Note: the PDK is modified. The flow below ran on ASAP7 with modified .lib files, in which the cells' delays, pin capacitances and power were randomly rescaled. The results are therefore not those of the original ASAP7. The other PDK files (.lef, .gds, wire RC) are unchanged.

$ cat src/rtl/decoder_negedge_t.sv
// -----------------------------------------------------------------------------
// decoder_negedge_t
//
// Receive side of the negedge time-coded link. After a frame_start marker the
// block counts samples of incoming_line until the first low sample, then turns
// that delay k back into the thermometer value the encoder was loaded with
// (8'hFF >> k, or 8'h00 once k reaches 8). One registered result per frame,
// flagged by a single-cycle decoded_valid pulse. If the line never goes low
// inside the window, the result is reported with timeout set.
//
// Parameters
//   MAX_VALUE      measurement window length in samples (1..255)
//   TIME_W         width of the reported delay, derived from MAX_VALUE
//
// Ports
//   clock          in   sole clock, everything on posedge
//   reset          in   synchronous, active-high
//   frame_start    in   single-cycle frame marker (aligned with encoder load)
//   incoming_line  in   time-coded line, falls low to mark the value
//   decoded_value  out  recovered thermometer value, held until next result
//   decoded_time   out  recovered delay k in cycles, held until next result
//   decoded_valid  out  one-cycle pulse when the result registers update
//   timeout        out  set with decoded_valid when no low was seen
//
// Build option
//   DECODER_NEGEDGE_DEGLITCH_EN  when defined, a capture needs two consecutive
//   low samples (k and k+1, reported as k) and the window grows by one sample.
// -----------------------------------------------------------------------------
module decoder_negedge_t #(
  parameter  int MAX_VALUE = 8,
  localparam int TIME_W    = $clog2(MAX_VALUE + 1)
) (
  input  logic              clock,
  input  logic              reset,
  input  logic              frame_start,
  input  logic              incoming_line,
  output logic [7:0]        decoded_value,
  output logic [TIME_W-1:0] decoded_time,
  output logic              decoded_valid,
  output logic              timeout
);

  typedef enum logic {
    IDLE,
    MEASURE
  } state_t;

  localparam logic [TIME_W-1:0] MAX_T = TIME_W'(MAX_VALUE);

  state_t            state_q, state_d;
  logic [TIME_W-1:0] k_q, k_d;
  logic [7:0]        value_q, value_d;
  logic [TIME_W-1:0] time_q, time_d;
  logic              valid_q, valid_d;
  logic              timeout_q, timeout_d;
`ifdef DECODER_NEGEDGE_DEGLITCH_EN
  // Previous sample (k-1) of this frame was low.
  logic              low_prev_q, low_prev_d;
`endif

  // Delay -> thermometer value; delays of 8 or more leave no bits set.
  function automatic logic [7:0] thermo(input logic [TIME_W-1:0] k);
    if (int'(k) >= 8) begin
      thermo = 8'h00;
    end else begin
      thermo = 8'hFF >> k;
    end
  endfunction

  // Sample counter never wraps.
  function automatic logic [TIME_W-1:0] sat_inc(input logic [TIME_W-1:0] k);
    if (k == {TIME_W{1'b1}}) begin
      sat_inc = k;
    end else begin
      sat_inc = k + TIME_W'(1);
    end
  endfunction

  always_comb begin
    state_d    = state_q;
    k_d        = k_q;
    value_d    = value_q;
    time_d     = time_q;
    timeout_d  = timeout_q;
    valid_d    = 1'b0;
`ifdef DECODER_NEGEDGE_DEGLITCH_EN
    low_prev_d = low_prev_q;
`endif

    case (state_q)
      IDLE: begin
        if (frame_start) begin
          state_d    = MEASURE;
          k_d        = '0;
`ifdef DECODER_NEGEDGE_DEGLITCH_EN
          low_prev_d = 1'b0;
`endif
        end
      end

      MEASURE: begin
        // A new marker abandons the frame in flight; it beats any result
        // that would otherwise register on this edge.
        if (frame_start) begin
          k_d        = '0;
`ifdef DECODER_NEGEDGE_DEGLITCH_EN
          low_prev_d = 1'b0;
`endif
`ifdef DECODER_NEGEDGE_DEGLITCH_EN
        end else if (!incoming_line && low_prev_q) begin
          // Low confirmed on samples k-1 and k; the edge was at k-1.
          time_d    = k_q - TIME_W'(1);
          value_d   = thermo(k_q - TIME_W'(1));
          timeout_d = 1'b0;
          valid_d   = 1'b1;
          state_d   = IDLE;
        end else if (k_q == MAX_T) begin
          // Extra sample at index MAX_VALUE lets a low at MAX_VALUE-1 confirm.
          time_d    = MAX_T;
          value_d   = thermo(MAX_T);
          timeout_d = 1'b1;
          valid_d   = 1'b1;
          state_d   = IDLE;
        end else begin
          k_d        = sat_inc(k_q);
          low_prev_d = !incoming_line;
        end
`else
        end else if (!incoming_line) begin
          time_d    = k_q;
          value_d   = thermo(k_q);
          timeout_d = 1'b0;
          valid_d   = 1'b1;
          state_d   = IDLE;
        end else if (k_q == MAX_T - TIME_W'(1)) begin
          time_d    = MAX_T;
          value_d   = thermo(MAX_T);
          timeout_d = 1'b1;
          valid_d   = 1'b1;
          state_d   = IDLE;
        end else begin
          k_d = sat_inc(k_q);
        end
`endif
      end

      default: begin
        state_d = IDLE;
      end
    endcase
  end

  always_ff @(posedge clock) begin
    if (reset) begin
      state_q    <= IDLE;
      k_q        <= '0;
      value_q    <= 8'h00;
      time_q     <= '0;
      valid_q    <= 1'b0;
      timeout_q  <= 1'b0;
`ifdef DECODER_NEGEDGE_DEGLITCH_EN
      low_prev_q <= 1'b0;
`endif
    end else begin
      state_q    <= state_d;
      k_q        <= k_d;
      value_q    <= value_d;
      time_q     <= time_d;
      valid_q    <= valid_d;
      timeout_q  <= timeout_d;
`ifdef DECODER_NEGEDGE_DEGLITCH_EN
      low_prev_q <= low_prev_d;
`endif
    end
  end

  assign decoded_value = value_q;
  assign decoded_time  = time_q;
  assign decoded_valid = valid_q;
  assign timeout       = timeout_q;

endmodule

$ cat config.mk
export PLATFORM = asap7
export DESIGN_NAME = decoder_negedge_t
export DESIGN_NICKNAME = d
export VERILOG_FILES = /design/src/rtl/decoder_negedge_t.sv
export SDC_FILE = /design/constraint.sdc
export NUM_CORES = 1
export LEC_CHECK = 0
export BC_NLDM_LIB_FILES = /design/modified/asap7sc7p5t_AO_RVT_FF_nldm_211120.lib /design/modified/asap7sc7p5t_INVBUF_RVT_FF_nldm_220122.lib /design/modified/asap7sc7p5t_OA_RVT_FF_nldm_211120.lib /design/modified/asap7sc7p5t_SIMPLE_RVT_FF_nldm_211120.lib /design/modified/asap7sc7p5t_SEQ_RVT_FF_nldm_220123.lib
export BUFFER_PORTS_ARGS = -buffer_cell BUFx2_ASAP7_75t_R
export CAP_MARGIN = 20
export CORE_ASPECT_RATIO = 1.2
export CORE_MARGIN = 1
export CORE_UTILIZATION = 50
export CORNER = BC
export CTS_CLUSTER_DIAMETER = 10
export DETAILED_ROUTE_END_ITERATION = 8
export GPL_TIMING_DRIVEN = 0
export PLACE_DENSITY = 0.84
export SETUP_SLACK_MARGIN = 10.0
export SYNTH_ARGS = -nofsm -noshare
export SYNTH_HDL_FRONTEND = slang
export SYNTH_SLANG_ARGS = --single-unit
$ cat constraint.sdc
# times in ps, capacitances in fF
create_clock -name clock -period 340 [get_ports clock]
set_input_delay 17 -clock clock [delete_from_list [all_inputs] [get_ports clock]]
set_output_delay 17 -clock clock [all_outputs]
set_load 0.5 [all_outputs]
$ cat asap7_excerpts/config.mk
# Some lines of asap7/config.mk
# A value set with ?= is a default, which the design's own settings replace.
export DONT_USE_CELLS          = *x1p*_ASAP7* *xp*_ASAP7*
export DONT_USE_CELLS          += SDF* ICG*
export IO_PLACER_H             ?= M4
export IO_PLACER_V             ?= M5
export MIN_ROUTING_LAYER       ?= M2
export MIN_CLK_ROUTING_LAYER   ?= M4
export MAX_ROUTING_LAYER       ?= M7
$ cat asap7_excerpts/tech.lef
# Some lines of asap7/lef/asap7_tech_1x_201209.lef
LAYER M1
  TYPE ROUTING ;
  DIRECTION VERTICAL ;
  PITCH 0.036 ;
  WIDTH 0.018 ;
END M1
LAYER M2
  TYPE ROUTING ;
  DIRECTION HORIZONTAL ;
  WIDTH 0.018 ;
  PITCH 0.045 0.036 ;
END M2
LAYER M3
  TYPE ROUTING ;
  DIRECTION VERTICAL ;
  PITCH 0.036 ;
  WIDTH 0.018 ;
END M3
LAYER M4
  TYPE ROUTING ;
  DIRECTION HORIZONTAL ;
  PITCH 0.048 ;
  WIDTH 0.024 ;
END M4
LAYER M5
  TYPE ROUTING ;
  DIRECTION VERTICAL ;
  PITCH 0.048 ;
  WIDTH 0.024 ;
END M5
LAYER M6
  TYPE ROUTING ;
  DIRECTION HORIZONTAL ;
  PITCH 0.064 ;
  WIDTH 0.032 ;
END M6
LAYER M7
  TYPE ROUTING ;
  DIRECTION VERTICAL ;
  PITCH 0.064 ;
  WIDTH 0.032 ;
  TYPE ROUTING ;
  DIRECTION VERTICAL ;
END M7
# Some lines of asap7/lef/asap7sc7p5t_28_R_1x_220121a.lef
SITE asap7sc7p5t
  CLASS CORE ;
  SIZE 0.054 BY 0.270 ;
END asap7sc7p5t
$ cat asap7_excerpts/setRC.tcl
# Some lines of asap7/setRC.tcl
# kohm/um and fF/um, for estimates until the routed wires are extracted.
set_layer_rc -layer M2 -resistance 4.62311E-02 -capacitance 1.84542E-01
set_layer_rc -layer M3 -resistance 3.63251E-02 -capacitance 1.53955E-01
set_layer_rc -layer M4 -resistance 2.03083E-02 -capacitance 1.89434E-01
set_layer_rc -layer M5 -resistance 1.93005E-02 -capacitance 1.71593E-01
set_layer_rc -layer M6 -resistance 1.18619E-02 -capacitance 1.76146E-01
set_layer_rc -layer M7 -resistance 1.25311E-02 -capacitance 1.47030E-01
set_wire_rc -signal -resistance 3.23151E-02 -capacitance 1.73323E-01
set_wire_rc -clock -resistance 5.13971E-02 -capacitance 1.44549E-01
$ cat asap7_excerpts/modified/cells.lib
/* modified .lib (not the original values) */
/* An excerpt, not the whole library; the values are the modified ones that the flow read. Cells:
   for some kinds of gate, the type with the most total area after synthesis of the first run. It
   also covers part of the worst setup path after layout of the first run. Some of that path's arcs
   have their delay table, with only the index points near the path's slews and loads. Where several
   tables fit an arc's edges, the slowest sets its delay; tables that set no delay on this path are
   left out. The other tables are samples, cut to their first index points. All files have the units
   and conditions of the first. Other cells, attributes and tables are omitted. */
/* /design/modified/asap7sc7p5t_AO_RVT_FF_nldm_211120.lib (modified) */
library (asap7sc7p5t_AO_RVT_FF_nldm_211120) {
  delay_model : table_lookup;
  capacitive_load_unit (1,ff);
  leakage_power_unit : "1pW";
  time_unit : "1ps";
  voltage_unit : "1V";
  nom_voltage : 0.77;
  lu_table_template (delay_template_7x7_x1) {
    variable_1 : input_net_transition;
    variable_2 : total_output_net_capacitance;
  }
  cell (AOI21x1_ASAP7_75t_R) {
    area : 0.11664;
    leakage_power () {
      value : 76.753;
    }
    pin (Y) {
      direction : output;
      function : "(!A1 * !B) + (!A2 * !B)";
      timing () {
        related_pin : "A1";
        timing_sense : negative_unate;
        timing_type : combinational;
        cell_rise (delay_template_7x7_x1) {
          index_1 ("5, 10");
          index_2 ("0.36, 0.72, 1.44");
          values ( \
            "4.53579, 5.32332, 6.82385", \
            "5.25035, 6.12584, 7.65236" \
          );
        }
      }
    }
    pin (A1) {
      direction : input;
      capacitance : 1.12821;
    }
    pin (A2) {
      direction : input;
      capacitance : 0.991691;
    }
    pin (B) {
      direction : input;
      capacitance : 1.12987;
    }
  }
}
/* /design/modified/asap7sc7p5t_INVBUF_RVT_FF_nldm_220122.lib (modified) */
library (asap7sc7p5t_INVBUF_RVT_FF_nldm_211120) {
  lu_table_template (delay_template_7x7_x1) {
    variable_1 : input_net_transition;
    variable_2 : total_output_net_capacitance;
  }
  power_lut_template (power_template_7x7_x1) {
    variable_1 : input_transition_time;
    variable_2 : total_output_net_capacitance;
  }
  cell (BUFx6f_ASAP7_75t_R) {
    area : 0.1458;
    leakage_power () {
      value : 326.163;
    }
    pin (Y) {
      direction : output;
      function : "A";
      timing () {
        related_pin : "A";
        timing_sense : positive_unate;
        timing_type : combinational;
        cell_rise (delay_template_7x7_x1) {
          index_1 ("5, 10, 20");
          index_2 ("2.88, 5.76, 11.52");
          values ( \
            "11.9622, 13.7798, 16.9229", \
            "13.6481, 15.4565, 18.5723", \
            "16.3607, 18.1901, 21.3194" \
          );
        }
      }
    }
    pin (A) {
      direction : input;
      capacitance : 1.63979;
    }
  }
  cell (INVx1_ASAP7_75t_R) {
    area : 0.04374;
    leakage_power () {
      value : 20.222;
    }
    pin (Y) {
      direction : output;
      function : "!A";
      internal_power () {
        related_pin : "A";
        rise_power (power_template_7x7_x1) {
          index_1 ("5, 10");
          index_2 ("0.72, 1.44, 2.88");
          values ( \
            "0.152992, 0.157567, 0.161322", \
            "0.147305, 0.150059, 0.152846" \
          );
        }
      }
    }
    pin (A) {
      direction : input;
      capacitance : 0.731576;
    }
  }
  cell (INVx3_ASAP7_75t_R) {
    area : 0.0729;
    pin (Y) {
      direction : output;
      function : "!A";
      timing () {
        related_pin : "A";
        timing_sense : negative_unate;
        timing_type : combinational;
        cell_fall (delay_template_7x7_x1) {
          index_1 ("20, 40, 80");
          index_2 ("1.44, 2.88");
          values ( \
            "6.42221, 8.73125", \
            "7.96844, 10.9992", \
            "9.71144, 13.7547" \
          );
        }
      }
    }
    pin (A) {
      direction : input;
      capacitance : 2.09661;
    }
  }
}
/* /design/modified/asap7sc7p5t_OA_RVT_FF_nldm_211120.lib (modified) */
library (asap7sc7p5t_OA_RVT_FF_nldm_211120) {
  lu_table_template (delay_template_7x7_x1) {
    variable_1 : input_net_transition;
    variable_2 : total_output_net_capacitance;
  }
  power_lut_template (power_template_7x7_x1) {
    variable_1 : input_transition_time;
    variable_2 : total_output_net_capacitance;
  }
  cell (OAI22x1_ASAP7_75t_R) {
    area : 0.1458;
    leakage_power () {
      value : 134.487;
    }
    pin (Y) {
      direction : output;
      function : "(!A1 * !A2) + (!B1 * !B2)";
      timing () {
        related_pin : "B2";
        timing_sense : negative_unate;
        timing_type : combinational;
        when : "(A1 * A2 * !B1)";
        cell_rise (delay_template_7x7_x1) {
          index_1 ("20, 40");
          index_2 ("0.72, 1.44");
          values ( \
            "8.29734, 9.6609", \
            "10.7517, 12.5069" \
          );
        }
      }
      internal_power () {
        related_pin : "B2";
        when : "(!A1 * A2 * !B1)";
        rise_power (power_template_7x7_x1) {
          index_1 ("5, 10");
          index_2 ("0.72, 1.44");
          values ( \
            "0.509133, 0.510484", \
            "0.500409, 0.500826" \
          );
        }
      }
    }
    pin (A1) {
      direction : input;
      capacitance : 1.3174;
    }
    pin (A2) {
      direction : input;
      capacitance : 1.46871;
    }
    pin (B1) {
      direction : input;
      capacitance : 1.21483;
    }
    pin (B2) {
      direction : input;
      capacitance : 1.37419;
    }
  }
}
/* /design/modified/asap7sc7p5t_SIMPLE_RVT_FF_nldm_211120.lib (modified) */
library (asap7sc7p5t_SIMPLE_RVT_FF_nldm_250407) {
  lu_table_template (delay_template_7x7) {
    variable_1 : input_net_transition;
    variable_2 : total_output_net_capacitance;
  }
  cell (AND2x2_ASAP7_75t_R) {
    area : 0.08748;
    cell_leakage_power : 73.1116;
    leakage_power () {
      value : 73.1116;
    }
    pin (Y) {
      direction : output;
      function : "(A * B)";
      timing () {
        related_pin : "A";
        timing_sense : positive_unate;
        timing_type : combinational;
        cell_rise (delay_template_7x7) {
          index_1 ("5, 10, 20");
          index_2 ("1.44, 2.88, 5.76");
          values ( \
            "15.0996, 17.6851, 22.1451", \
            "16.1074, 18.6905, 23.1446", \
            "17.9061, 20.5029, 24.9702" \
          );
        }
      }
    }
    pin (A) {
      direction : input;
      capacitance : 0.52594;
    }
    pin (B) {
      direction : input;
      capacitance : 0.53662;
    }
  }
  cell (NAND2x1_ASAP7_75t_R) {
    area : 0.08748;
    cell_leakage_power : 68.6414;
    leakage_power () {
      value : 68.6414;
    }
    pin (Y) {
      direction : output;
      function : "(!A) + (!B)";
      timing () {
        related_pin : "A";
        timing_sense : negative_unate;
        timing_type : combinational;
        cell_rise (delay_template_7x7) {
          index_1 ("5, 10");
          index_2 ("0.72, 1.44, 2.88");
          values ( \
            "5.50601, 6.92761, 9.691", \
            "6.66973, 8.09982, 10.882" \
          );
        }
      }
    }
    pin (A) {
      direction : input;
      capacitance : 1.01424;
    }
    pin (B) {
      direction : input;
      capacitance : 1.01572;
    }
  }
  cell (NOR2x1_ASAP7_75t_R) {
    area : 0.08748;
    cell_leakage_power : 49.5427;
    leakage_power () {
      value : 49.5427;
    }
    pin (Y) {
      direction : output;
      function : "(!A * !B)";
    }
    pin (A) {
      direction : input;
      capacitance : 0.947813;
    }
    pin (B) {
      direction : input;
      capacitance : 0.960645;
    }
  }
  cell (NOR2x2_ASAP7_75t_R) {
    area : 0.1458;
    pin (Y) {
      direction : output;
      function : "(!A * !B)";
      timing () {
        related_pin : "A";
        timing_sense : negative_unate;
        timing_type : combinational;
        cell_rise (delay_template_7x7) {
          index_1 ("10, 20, 40");
          index_2 ("5.76, 11.52");
          values ( \
            "14.2291, 21.9245", \
            "16.6591, 24.427", \
            "20.2203, 29.0613" \
          );
        }
      }
    }
    pin (A) {
      direction : input;
      capacitance : 1.83423;
    }
    pin (B) {
      direction : input;
      capacitance : 1.93712;
    }
  }
  cell (OR3x4_ASAP7_75t_R) {
    area : 0.13122;
    cell_leakage_power : 147.508;
    leakage_power () {
      value : 147.508;
    }
    pin (Y) {
      direction : output;
      function : "(A) + (B) + (C)";
    }
    pin (A) {
      direction : input;
      capacitance : 0.752614;
    }
    pin (B) {
      direction : input;
      capacitance : 0.705306;
    }
    pin (C) {
      direction : input;
      capacitance : 0.738615;
    }
  }
  cell (OR5x2_ASAP7_75t_R) {
    area : 0.13122;
    pin (Y) {
      direction : output;
      function : "(A) + (B) + (C) + (D) + (E)";
      timing () {
        related_pin : "E";
        timing_sense : positive_unate;
        timing_type : combinational;
        cell_fall (delay_template_7x7) {
          index_1 ("5, 10");
          index_2 ("5.76, 11.52");
          values ( \
            "41.3353, 49.2836", \
            "42.081, 50.0307" \
          );
        }
      }
    }
    pin (A) {
      direction : input;
      capacitance : 0.652352;
    }
    pin (B) {
      direction : input;
      capacitance : 0.600924;
    }
    pin (C) {
      direction : input;
      capacitance : 0.598637;
    }
    pin (D) {
      direction : input;
      capacitance : 0.598494;
    }
    pin (E) {
      direction : input;
      capacitance : 0.646763;
    }
  }
}
/* /design/modified/asap7sc7p5t_SEQ_RVT_FF_nldm_220123.lib (modified) */
library (asap7sc7p5t_SEQ_RVT_FF_nldm_220123) {
  lu_table_template (delay_template_7x7) {
    variable_1 : input_net_transition;
    variable_2 : total_output_net_capacitance;
  }
  power_lut_template (passive_power_template_7x1) {
    variable_1 : input_transition_time;
  }
  cell (DFFHQNx1_ASAP7_75t_R) {
    area : 0.2916;
    leakage_power () {
      value : 194.4;
    }
    pin (QN) {
      direction : output;
      function : "IQN";
      timing () {
        related_pin : "CLK";
        timing_sense : non_unate;
        timing_type : rising_edge;
        cell_fall (delay_template_7x7) {
          index_1 ("20, 40");
          index_2 ("5.76, 11.52");
          values ( \
            "38.8134, 49.3166", \
            "41.5964, 52.0922" \
          );
        }
      }
    }
    pin (CLK) {
      direction : input;
      capacitance : 0.610752;
      internal_power () {
        when : "(!D * !QN)";
        fall_power (passive_power_template_7x1) {
          index_1 ("5, 10, 20");
          values ( \
            "1.04381, 1.03539, 1.02789" \
          );
        }
      }
    }
    pin (D) {
      direction : input;
      capacitance : 0.726979;
    }
    ff (IQN,IQNN) {
      clocked_on : "CLK";
      next_state : "!D";
    }
  }
}
# results with the modified .lib
# ---- The excerpt's cells in the synthesized netlist of the first run
# cell_type n area_um2
set synth_cell_usage {}
lappend synth_cell_usage {DFFHQNx1 19 5.540}
lappend synth_cell_usage {INVx1 20 0.875}
lappend synth_cell_usage {OAI22x1 6 0.875}
lappend synth_cell_usage {AOI21x1 6 0.700}
lappend synth_cell_usage {NOR2x1 5 0.437}
lappend synth_cell_usage {NAND2x1 4 0.350}
lappend synth_cell_usage {NOR2x2 2 0.292}
lappend synth_cell_usage {OR3x4 2 0.262}
lappend synth_cell_usage {AND2x2 2 0.175}
lappend synth_cell_usage {BUFx6f 1 0.146}
lappend synth_cell_usage {OR5x2 1 0.131}
lappend synth_cell_usage {INVx3 1 0.073}
lappend synth_cell_usage {{types not in the excerpt (10)} 19 2.158}
lappend synth_cell_usage {{all cells} 88 12.014}

# ---- Cell delays on the worst setup path of the routed design of the first run
# With extracted wires. A load is pins plus wire; the timer also models wire resistance, so a delay can differ from the table's value at that load.
dict set report layout_path_start {
  path_kind {reg2reg}
  launch_clk_at_ps 39.1
}
# cell_type pins edges input_wire_delay_ps input_transition_ps fanout output_load_fF cell_delay_ps t_out_ps
set layout_path_arcs {}
lappend layout_path_arcs {DFFHQNx1 {CLK to QN} {rise to fall} 0.0 31.0 6 6.16 40.9 80.0}
lappend layout_path_arcs {NOR2x2 {A to Y} {fall to rise} 0.3 29.5 8 7.62 20.6 100.9}
lappend layout_path_arcs {INVx3 {A to Y} {rise to fall} 0.9 30.3 2 1.63 7.5 109.4}
lappend layout_path_arcs {OR5x2 {E to Y} {fall to fall} 0.2 9.5 4 5.98 41.9 151.5}
lappend layout_path_arcs {OAI22x1 {B2 to Y} {fall to rise} 0.9 23.5 1 0.82 8.9 161.3}
dict set report layout_path_end {
  t_arrival_ps 161.4
  required_ps 371.4
  path_slack_ps 210.1
}

# results with the modified .lib
==> run summary, run 1 <==
Gr ovfl total: 0
Total CTS buffers: 3
Largest area contributor in the netlist: DFFHQNx1
Simple-gate share of the synthesized area: 17.8%
Final setup viols: 0
Wirelength per Cell: 1.21 µm
Seq/Total Area, Yosys: 46.1%
Final antenna-violating net count: 0
# H-tree levels: 1
Final Max Tran Viols: 0
Slew Limit Headroom: 87.1%
I/O pin total: 18
Root Driver: BUFx2
Worst min-delay path startpoint: incoming_line
Post-synthesis instance total: 88
Residual DRC: 0
CP max-delay cell: OR5x2
Worst hold path class: primary input to flip-flop
Ys flop type: DFFHQNx1
Share of the synthesized area in the top cell type: 46.1%
Gp weighted congestion: 0.458
Inserted Diodes: 0
Die H: 7.37 µm
Pwr Density: 13600 mW/mm²
Crit-path max cell delay: 42 ps
Combinational family with the most area after synthesis: compound AO/OA/AOI/OAI gates
Crit path max fanout: 8
Highest clock rate: 7.70 GHz
Clock Path Buffers: 2
Worst-path cell chain: NOR2x2, INVx3, OR5x2, OAI22x1
Vias per cell: 5.25
Synthesized cell area: 12.0 µm²
Synth unique cells: 22
Asr flop ratio synth: 0%
Dpl hpwl: 144 µm
Crit. End Element: flip-flop
Leak pwr: 0.00934 µW
Clk_skew: 3.78 ps
Clk pin slew, worst setup/hold paths: 31 ps
First-pass GRT wire length: 307 µm
FF-to-FF Start: state_q
Unrepaired setup endpoints after global routing: false
Ys Warns: 1
Fin cells: 150
Number of global-route vias before repair: 781
Adder-Cell Fraction of Synth Area: 0%
Row cnt: 19
Highest-count cells in the layout ignoring fill and taps: BUFx2, INVx1, DFFHQNx1, OAI22x1, AOI21x1
CP startpoint kind: flip-flop
Endpoints failing hold: 0
CTS Hold Bufs: 1
Hold EP: decoded_value[0]
Hold Path Cell Cnt: 4
CP bufs+invs: 1
Drt pass-1 iters: 2
Compound-cell area share of the yosys netlist: 26.2%
Die area: 47.7 µm²
Final worst-path cycle share: 38.2%
Req. time, crit path: 371 ps
Path depth of the worst reg2reg path: 4
Nets: 117
Clock sinks: 19
Status: finished, final reports clean
PostCTS Resize Cnt: 0
Peak VDD IR: 4.47 mV
Flop2flop setup slack: 210 ps
DR iter-0 viols: 11
Die width: 6.47 µm
Max cap viols: 0
CTS tree: built
CP arrival: 161 ps
Syn_nets: 92
Share of cells above drive strength 1: 38.4%
Post-synthesis xor/xnor area fraction: 0%
Port buffer count: 17
Routed vias: 788
Instance count on the critical path: 4
Total track usage: 5.14%
Reg2reg end: decoded_value[7]
CP Launch Point: state_q
Slew @ Worst Pin: 41.1 ps
Synth area leaders: DFFHQNx1, INVx1, OAI22x1, AOI21x1, AO21x1
Final wirelength: 181 µm
Top delay family on crit path: simple AND/OR/NAND/NOR gates
Minimum clock period: 130 ps
Area Growth Syn to Fin: 25.1%
Largest net degree at the start of global routing: 12
Syn Area/Cell: 0.137 µm²
Initial Util: 52.9%
Clock Latency Late Sink: 39 ps
Post-CTS Setup Inserts: 0
Core area: 22.7 µm²
Critical path class: flip-flop to flip-flop
FILL cells: 114
Yosys reg bits: 19
Final setup TNS: 0 ps
Post-placement cell count: 143
Commonest non-fill, non-tap cell in the layout: BUFx2
[worst max path at each step]
stage                       end
3_5_place_dp   decoded_value[7]
2_1_floorplan  decoded_value[7]
4_1_cts        decoded_value[7]
3_3_place_gp   decoded_value[7]
6_report       decoded_value[7]
5_1_grt        decoded_value[7]
[synth_stat cells, types with 2 or more instances]
library cell / instances
NOR2x2: 2
OR4x2: 2
OR3x4: 2
AO21x1: 5
AND2x2: 2
INVx1: 20
OAI22x1: 6
DFFHQNx1: 19
OA21x2: 4
NAND2x1: 4
OR2x2: 2
NOR2x1: 5
AOI21x1: 6
[flip-flops by register name, indices dropped and copies added, names as in the netlist]
signal         flops
decoded_time       4
timeout            1
state_q            1
decoded_value      8
decoded_valid      1
k_q                4
[where the power goes]
part | internal (µW) | switching, µW
clock | 30.1 | 31.3
combinational | 7.93 | 8.44
sequential | 124 | 2.47
total | 162 | 42.2
[worst register-to-register path: cells and delay by family (launching register included)]
kind	cells	stage delay [ps]
flip-flops	1	41
AND/OR/NAND/NOR	2	63
buffers and inverters	1	8
AO/OA/AOI/OAI	1	10
[cells by family after synthesis]
logic type      count (synthesis)
compound gates                 25
simple gates                   21
buf+inv                        23
flops                          19
[stage by stage]
step	hold slack [ps]	util, %	cell area (µm²)	power [µW]	setup WS, ps
5_1_grt	9.30	66.2	15.0	208	206
4_1_cts	0.105	65.5	14.9	204	211
3_5_place_dp	24.2	63.2	14.4	147	214
6_report	10.3	66.2	15.0	205	210
2_1_floorplan	23.6	-	12.0	143	220
3_3_place_gp	24.0	63.2	14.4	147	215
[per-layer routing]
layer,part of all wire [%],global-route usage (%),vias to the layer above,routed length (µm)
M4,6.6,2.11,15,12
M7,0,0,-,0
M3,51,10.7,35,92
M6,0,0,0,0
M1,-,-,333,-
M5,5.5,3.26,0,10
M2,36,9.29,405,66
[area by class of cell]
type	count	area [µm²]	share of cell area (%)
buffer	2	0.233	1.55
clock buffer	4	0.452	3.01
inverter	21	0.948	6.30
multi-input combinational	46	5.29	35.2
timing repair buffer	20	1.46	9.70
sequential	19	5.54	36.9
tap	38	1.11	7.37
No activity file was read; power rests on OpenSTA's default activity.
==> run 2, diff against run 1 <==
- clock period: 340 -> 120 ps (I/O delays scaled with it)
# results with the modified .lib
==> run 2 against run 1 <==
- count of clock-buffer cells in the layout is the same
- clock power is 100% higher
- die area is the same
- worst setup slack lost 200 ps
- final cell count up 5.3%
- critical path depth unchanged
- utilization increased by 3.8 points
- largest cell class unchanged
==> run summary, run 2 (synthesis results as in run 1) <==
Status: finished, final reports clean
Leak pwr: 0.0109 µW (+17%)
Flop pwr share: 66.5% (+4.5 points)
Clock sinks: 19 (unchanged)
Die H: 7.37 µm (unchanged)
CTS tree: built
Root Driver: BUFx2
Crit. End Element: flip-flop
Peak VDD IR: 11.8 mV (+160%)
DR iter-0 viols: 12 (+1)
Share of cells above drive strength 1: 46.7% (+8.3 points)
Die area: 47.7 µm² (unchanged)
Row cnt: 19 (unchanged)
Gr ovfl total: 0 (unchanged)
Final Max Tran Viols: 0 (unchanged)
Total track usage: 5.30% (+0.16 points)
Proportion of power drawn by the clock network: 23.2% (-6.8 points)
Psw: 117 µW (+180%)
Routed vias: 815 (+3.4%)
Crit path max fanout: 3 (-5)
Clk_skew: 3.05 ps (-0.737 ps)
Total CTS buffers: 3 (unchanged)
Initial Util: 52.9% (unchanged)
Endpoints failing hold: 0 (unchanged)
Critical path class: flip-flop to flip-flop
Max reg flops: 8 (unchanged)
Port buffer count: 17 (unchanged)
Commonest non-fill, non-tap cell in the layout: BUFx2
Core area: 22.7 µm² (unchanged)
Highest clock rate: 8.79 GHz (+14%)
Wirelength per Cell: 1.19 µm (-1.4%)
Dpl hpwl: 148 µm (+2.9%)
Worst hold path class: primary input to flip-flop
Area Growth Syn to Fin: 32.3%
Clock Path Buffers: 2 (unchanged)
Final antenna-violating net count: 0 (unchanged)
Minimum clock period: 114 ps (-16.2 ps)
Unrepaired setup endpoints after global routing: true
Die width: 6.47 µm (unchanged)
Req. time, crit path: 152 ps (-219 ps)
Pwr Density: 34000 mW/mm² (+150%)
CP arrival: 146 ps (-16 ps)
# H-tree levels: 1 (unchanged)
First-pass GRT wire length: 318 µm (+3.6%)
Drt pass-1 iters: 2 (unchanged)
Hold_ws: 3.17 ps (-7.09 ps)
Combinational group share of total power: 10.3% (+2.3 points)
Final worst-path cycle share: 94.8% (+57 points)
CP startpoint kind: flip-flop
Clk pin slew, worst setup/hold paths: 28 ps (-3 ps)
Gp weighted congestion: 0.458 (about the same)
Highest-count cells in the layout ignoring fill and taps: BUFx2, INVx1, DFFHQNx1
Fin util: 70.0% (+3.8 points)
Residual DRC: 0 (unchanged)
Pint: 423 µW (+160%)
Nets: 125 (+6.8%)
Largest net degree at the start of global routing: 11 (-1)
Slew Limit Headroom: 90.0% (+2.8 points)
I/O pin total: 18 (unchanged)
Slew @ Worst Pin: 32.1 ps (-8.99 ps)
Max cap viols: 0 (unchanged)
Vias per cell: 5.16 (-1.8%)
Clock Latency Late Sink: 38 ps (about the same)
Sw Share: 21.6% (+0.95 points)
Inserted Diodes: 0 (unchanged)
Number of global-route vias before repair: 801 (+2.6%)
Final wirelength: 188 µm (+3.9%)
Final setup viols: 0 (unchanged)
run 2: cell count changes in the layout (fill, tap and decap cells not counted), moves of 2 or more:
| cell | delta |
|---|---|
| DFFHQNx2 | +4 |
| DFFHQNx1 | -4 |
| BUFx6f | +2 |
| BUFx2 | +2 |
| BUFx3 | +5 |
run 2: final timing paths:
| path | slack (ps) | to | startpoint | depth (start not counted) |
|---|---|---|---|---|
| setup / recovery | 6 | decoded_value[3] | state_q | 4 |
| hold / removal | 3 | decoded_time[0] | incoming_line | 4 |
| hold reg to reg | 24 | decoded_value[2] | decoded_value[2] | 1 |
| setup reg to reg | 6 | decoded_value[3] | state_q | 4 |
run 2: critical path: stages, from the launching register on:
cell and delay (ps):
DFFHQNx2 38, BUFx6f 17, OR4x2 26, OR2x6 18, OAI22x1 7
run 2: layer usage:
metal	wire, µm	track usage (%)	up-vias
M4	14	2.11	15
M7	0	0	-
M1	-	-	349
M6	0	0	0
M5	12	3.36	0
M2	60	9.06	416
M3	101	11.5	35
run 2: timing repair:
action | in CTS | in global routing
setup endpoints to repair | 7 | 11
setup buffers | 6 | 1
hold buffers | 4 | 0
cloned | 0 | 0
pin swaps | 4 | 2
resized for setup | 2 | 3
endpoints found under the hold margin | 16 | 0
run 2: power groups by stage:
stage	Combinational (µW)	Sequential, µW	Clock (µW)
after detailed placement	44.4	374	0
after CTS	54.7	359	127
after global routing	57.8	359	134
final	55.6	359	125
after global placement	43.9	373	0
after floorplan	32.1	373	0
run 2: through the flow:
stage / setup slack [ps] / power, µW / cells / TNS (ps) / area, µm²
after floorplan: 4.81 / 405 / 88 / 0 / 12.1
after global placement: 0.220 / 417 / 143 / 0 / 14.4
final: 6.29 / 540 / 158 / 0 / 15.9
after detailed placement: -1.20 / 418 / 143 / -3.48 / 14.4
after global routing: 4.76 / 551 / 158 / 0 / 15.9
after CTS: 7.00 / 541 / 157 / 0 / 15.6
run 2: cell type report:
class | count | area, µm²
buffer | 2 | 0.233
clock buffer | 4 | 0.292
fill | 118 | 6.82
inverter | 21 | 0.962
multi-input combinational | 46 | 5.44
sequential | 19 | 5.60
tap | 38 | 1.11
timing repair buffer | 28 | 2.26
==> run 3, diff against run 2 <==
- GPL_TIMING_DRIVEN: 0 -> not set
- SETUP_SLACK_MARGIN: 10.0 -> 20.0
# results with the modified .lib
==> run 3 against run 2 <==
- utilization increased by 4.7 points
- design area grew 6.8%
- via count rose by 9.7%
- sequential share of layout area fell by 2.2 points
- largest cell class unchanged
- highest routed layer unchanged
==> run summary, run 3 (synthesis results as in run 1) <==
Status: finished, final reports clean
Die area: 47.7 µm² (unchanged)
Final Max Tran Viols: 0 (unchanged)
FILL cells: 109 (-7.6%)
Final wirelength: 216 µm (+15%)
Die H: 7.37 µm (unchanged)
Share of cells above drive strength 1: 53.8% (+7.1 points)
DR iter-0 viols: 18 (+6)
Gp weighted congestion: 0.465 (+1.5%)
Row cnt: 19 (unchanged)
Total track usage: 5.94% (+0.64 points)
Total power: 589 µW (+9.1%)
Gr ovfl total: 0 (unchanged)
Commonest non-fill, non-tap cell in the layout: BUFx3
First-pass GRT wire length: 360 µm (+13%)
I/O pin total: 18 (unchanged)
Critical path class: flip-flop to flip-flop
Clock Latency Late Sink: 39 ps (about the same)
Highest clock rate: 8.90 GHz (+1.2%)
Crit. End Element: flip-flop
Largest net degree at the start of global routing: 12 (+1)
Nets: 137 (+9.6%)
Routed vias: 894 (+9.7%)
CTS tree: built
Final antenna-violating net count: 0 (unchanged)
Hold_ws: 4.36 ps (+1.18 ps)
Peak VDD IR: 15.0 mV (+27%)
Initial Util: 52.9% (unchanged)
Clock Path Buffers: 2 (unchanged)
Max reg flops: 8 (unchanged)
Dpl hpwl: 158 µm (+6.7%)
Inserted Diodes: 0 (unchanged)
Number of global-route vias before repair: 865 (+8.0%)
Fin area: 17.0 µm² (+6.8%)
Area Growth Syn to Fin: 41.3%
Core area: 22.7 µm² (unchanged)
Fin util: 74.7% (+4.7 points)
Crit path max fanout: 4 (+1)
Die width: 6.47 µm (unchanged)
CP arrival: 144 ps (about the same)
Port buffer count: 17 (unchanged)
Highest-count cells in the layout ignoring fill and taps: BUFx3, BUFx2, INVx1, DFFHQNx1
Slew @ Worst Pin: 30.6 ps (-1.53 ps)
Final setup TNS: 0 ps (unchanged)
Wirelength per Cell: 1.27 µm (+6.8%)
# H-tree levels: 1 (unchanged)
Clock sinks: 19 (unchanged)
CP startpoint kind: flip-flop
Total CTS buffers: 3 (unchanged)
DP Area: 14.8 µm² (+2.6%)
Worst hold path class: primary input to flip-flop
Req. time, crit path: 152 ps (about the same)
Leak pwr: 0.0129 µW (+19%)
Root Driver: BUFx2
Residual DRC: 0 (unchanged)
Drt pass-1 iters: 2 (unchanged)
Endpoints failing hold: 0 (unchanged)
Vias per cell: 5.26 (+2.0%)
Minimum clock period: 112 ps (-1.36 ps)
Clk_skew: 3.27 ps (+0.219 ps)
Unrepaired setup endpoints after global routing: true
Final worst-path cycle share: 93.6% (-1.1 points)
Slew Limit Headroom: 90.4% (+0.48 points)
Final setup viols: 0 (unchanged)
Max cap viols: 0 (unchanged)
Clk pin slew, worst setup/hold paths: 30 ps (+2 ps)
Pwr Density: 34700 mW/mm² (+2.2%)
-- run 3: cell types whose count changed in the layout (fill, tap and decap cells not counted), sizes merged --
cell / delta
BUF: +12
-- run 3: cell type report --
| type | instances | area [µm²] | area share, % |
|---|---|---|---|
| Multi-Input combinational cell | 46 | 5.37 | 31.6 |
| Tap cell | 38 | 1.11 | 6.53 |
| Clock buffer | 4 | 0.452 | 2.66 |
| Sequential cell | 19 | 5.60 | 33.0 |
| Timing Repair Buffer | 42 | 3.47 | 20.4 |
| Inverter | 21 | 0.977 | 5.76 |
-- run 3: worst paths after layout --
path	slack (ps)	cells after the start	startpoint	to
max	8	4	state_q	decoded_value[7]
min	4	4	incoming_line	decoded_time[0]
max reg2reg	8	4	state_q	decoded_value[7]
min reg2reg	25	1	decoded_value[4]	decoded_value[4]
-- run 3: per-layer routing --
layer	part of all wire, %	vias to the layer above	wire (µm)	global-route usage (%)
M3	53	39	114	13.6
M4	7.9	15	17	1.76
M7	0	-	0	0
M5	4.2	0	9	2.80
M1	-	373	-	-
M2	35	467	75	10.7
M6	0	0	0	0
-- run 3: critical path, stage by stage, from the launching register on --
cell and delay, ps:
DFFHQNx2 37, NOR2x2 15, INVx3 7, OR5x2 38
OAI22x1 8
-- run 3: timing repair --
action                                  CTS  global route
setup buffers                             5             9
pin swaps                                 6             6
hold endpoints to repair                 14             0
hold buffers                              4             0
gates resized for setup                   6             4
cloned                                    0             0
endpoints found under the setup margin   15            22
-- run 3: power by group --
| part | switching (µW) | internal, µW | total, µW |
|---|---|---|---|
| clock | 87.2 | 85.3 | 172 |
| sequential | 5.07 | 353 | 358 |
| combinational | 29.0 | 29.7 | 58.6 |
| total | 121 | 468 | 589 |
-- run 3: stage by stage --
step,cells,worst slack (ps)
global placement,148,11.2
finish,170,7.65
detailed placement,148,10.7
CTS,161,9.63
floorplan,88,4.88
global route,170,4.38
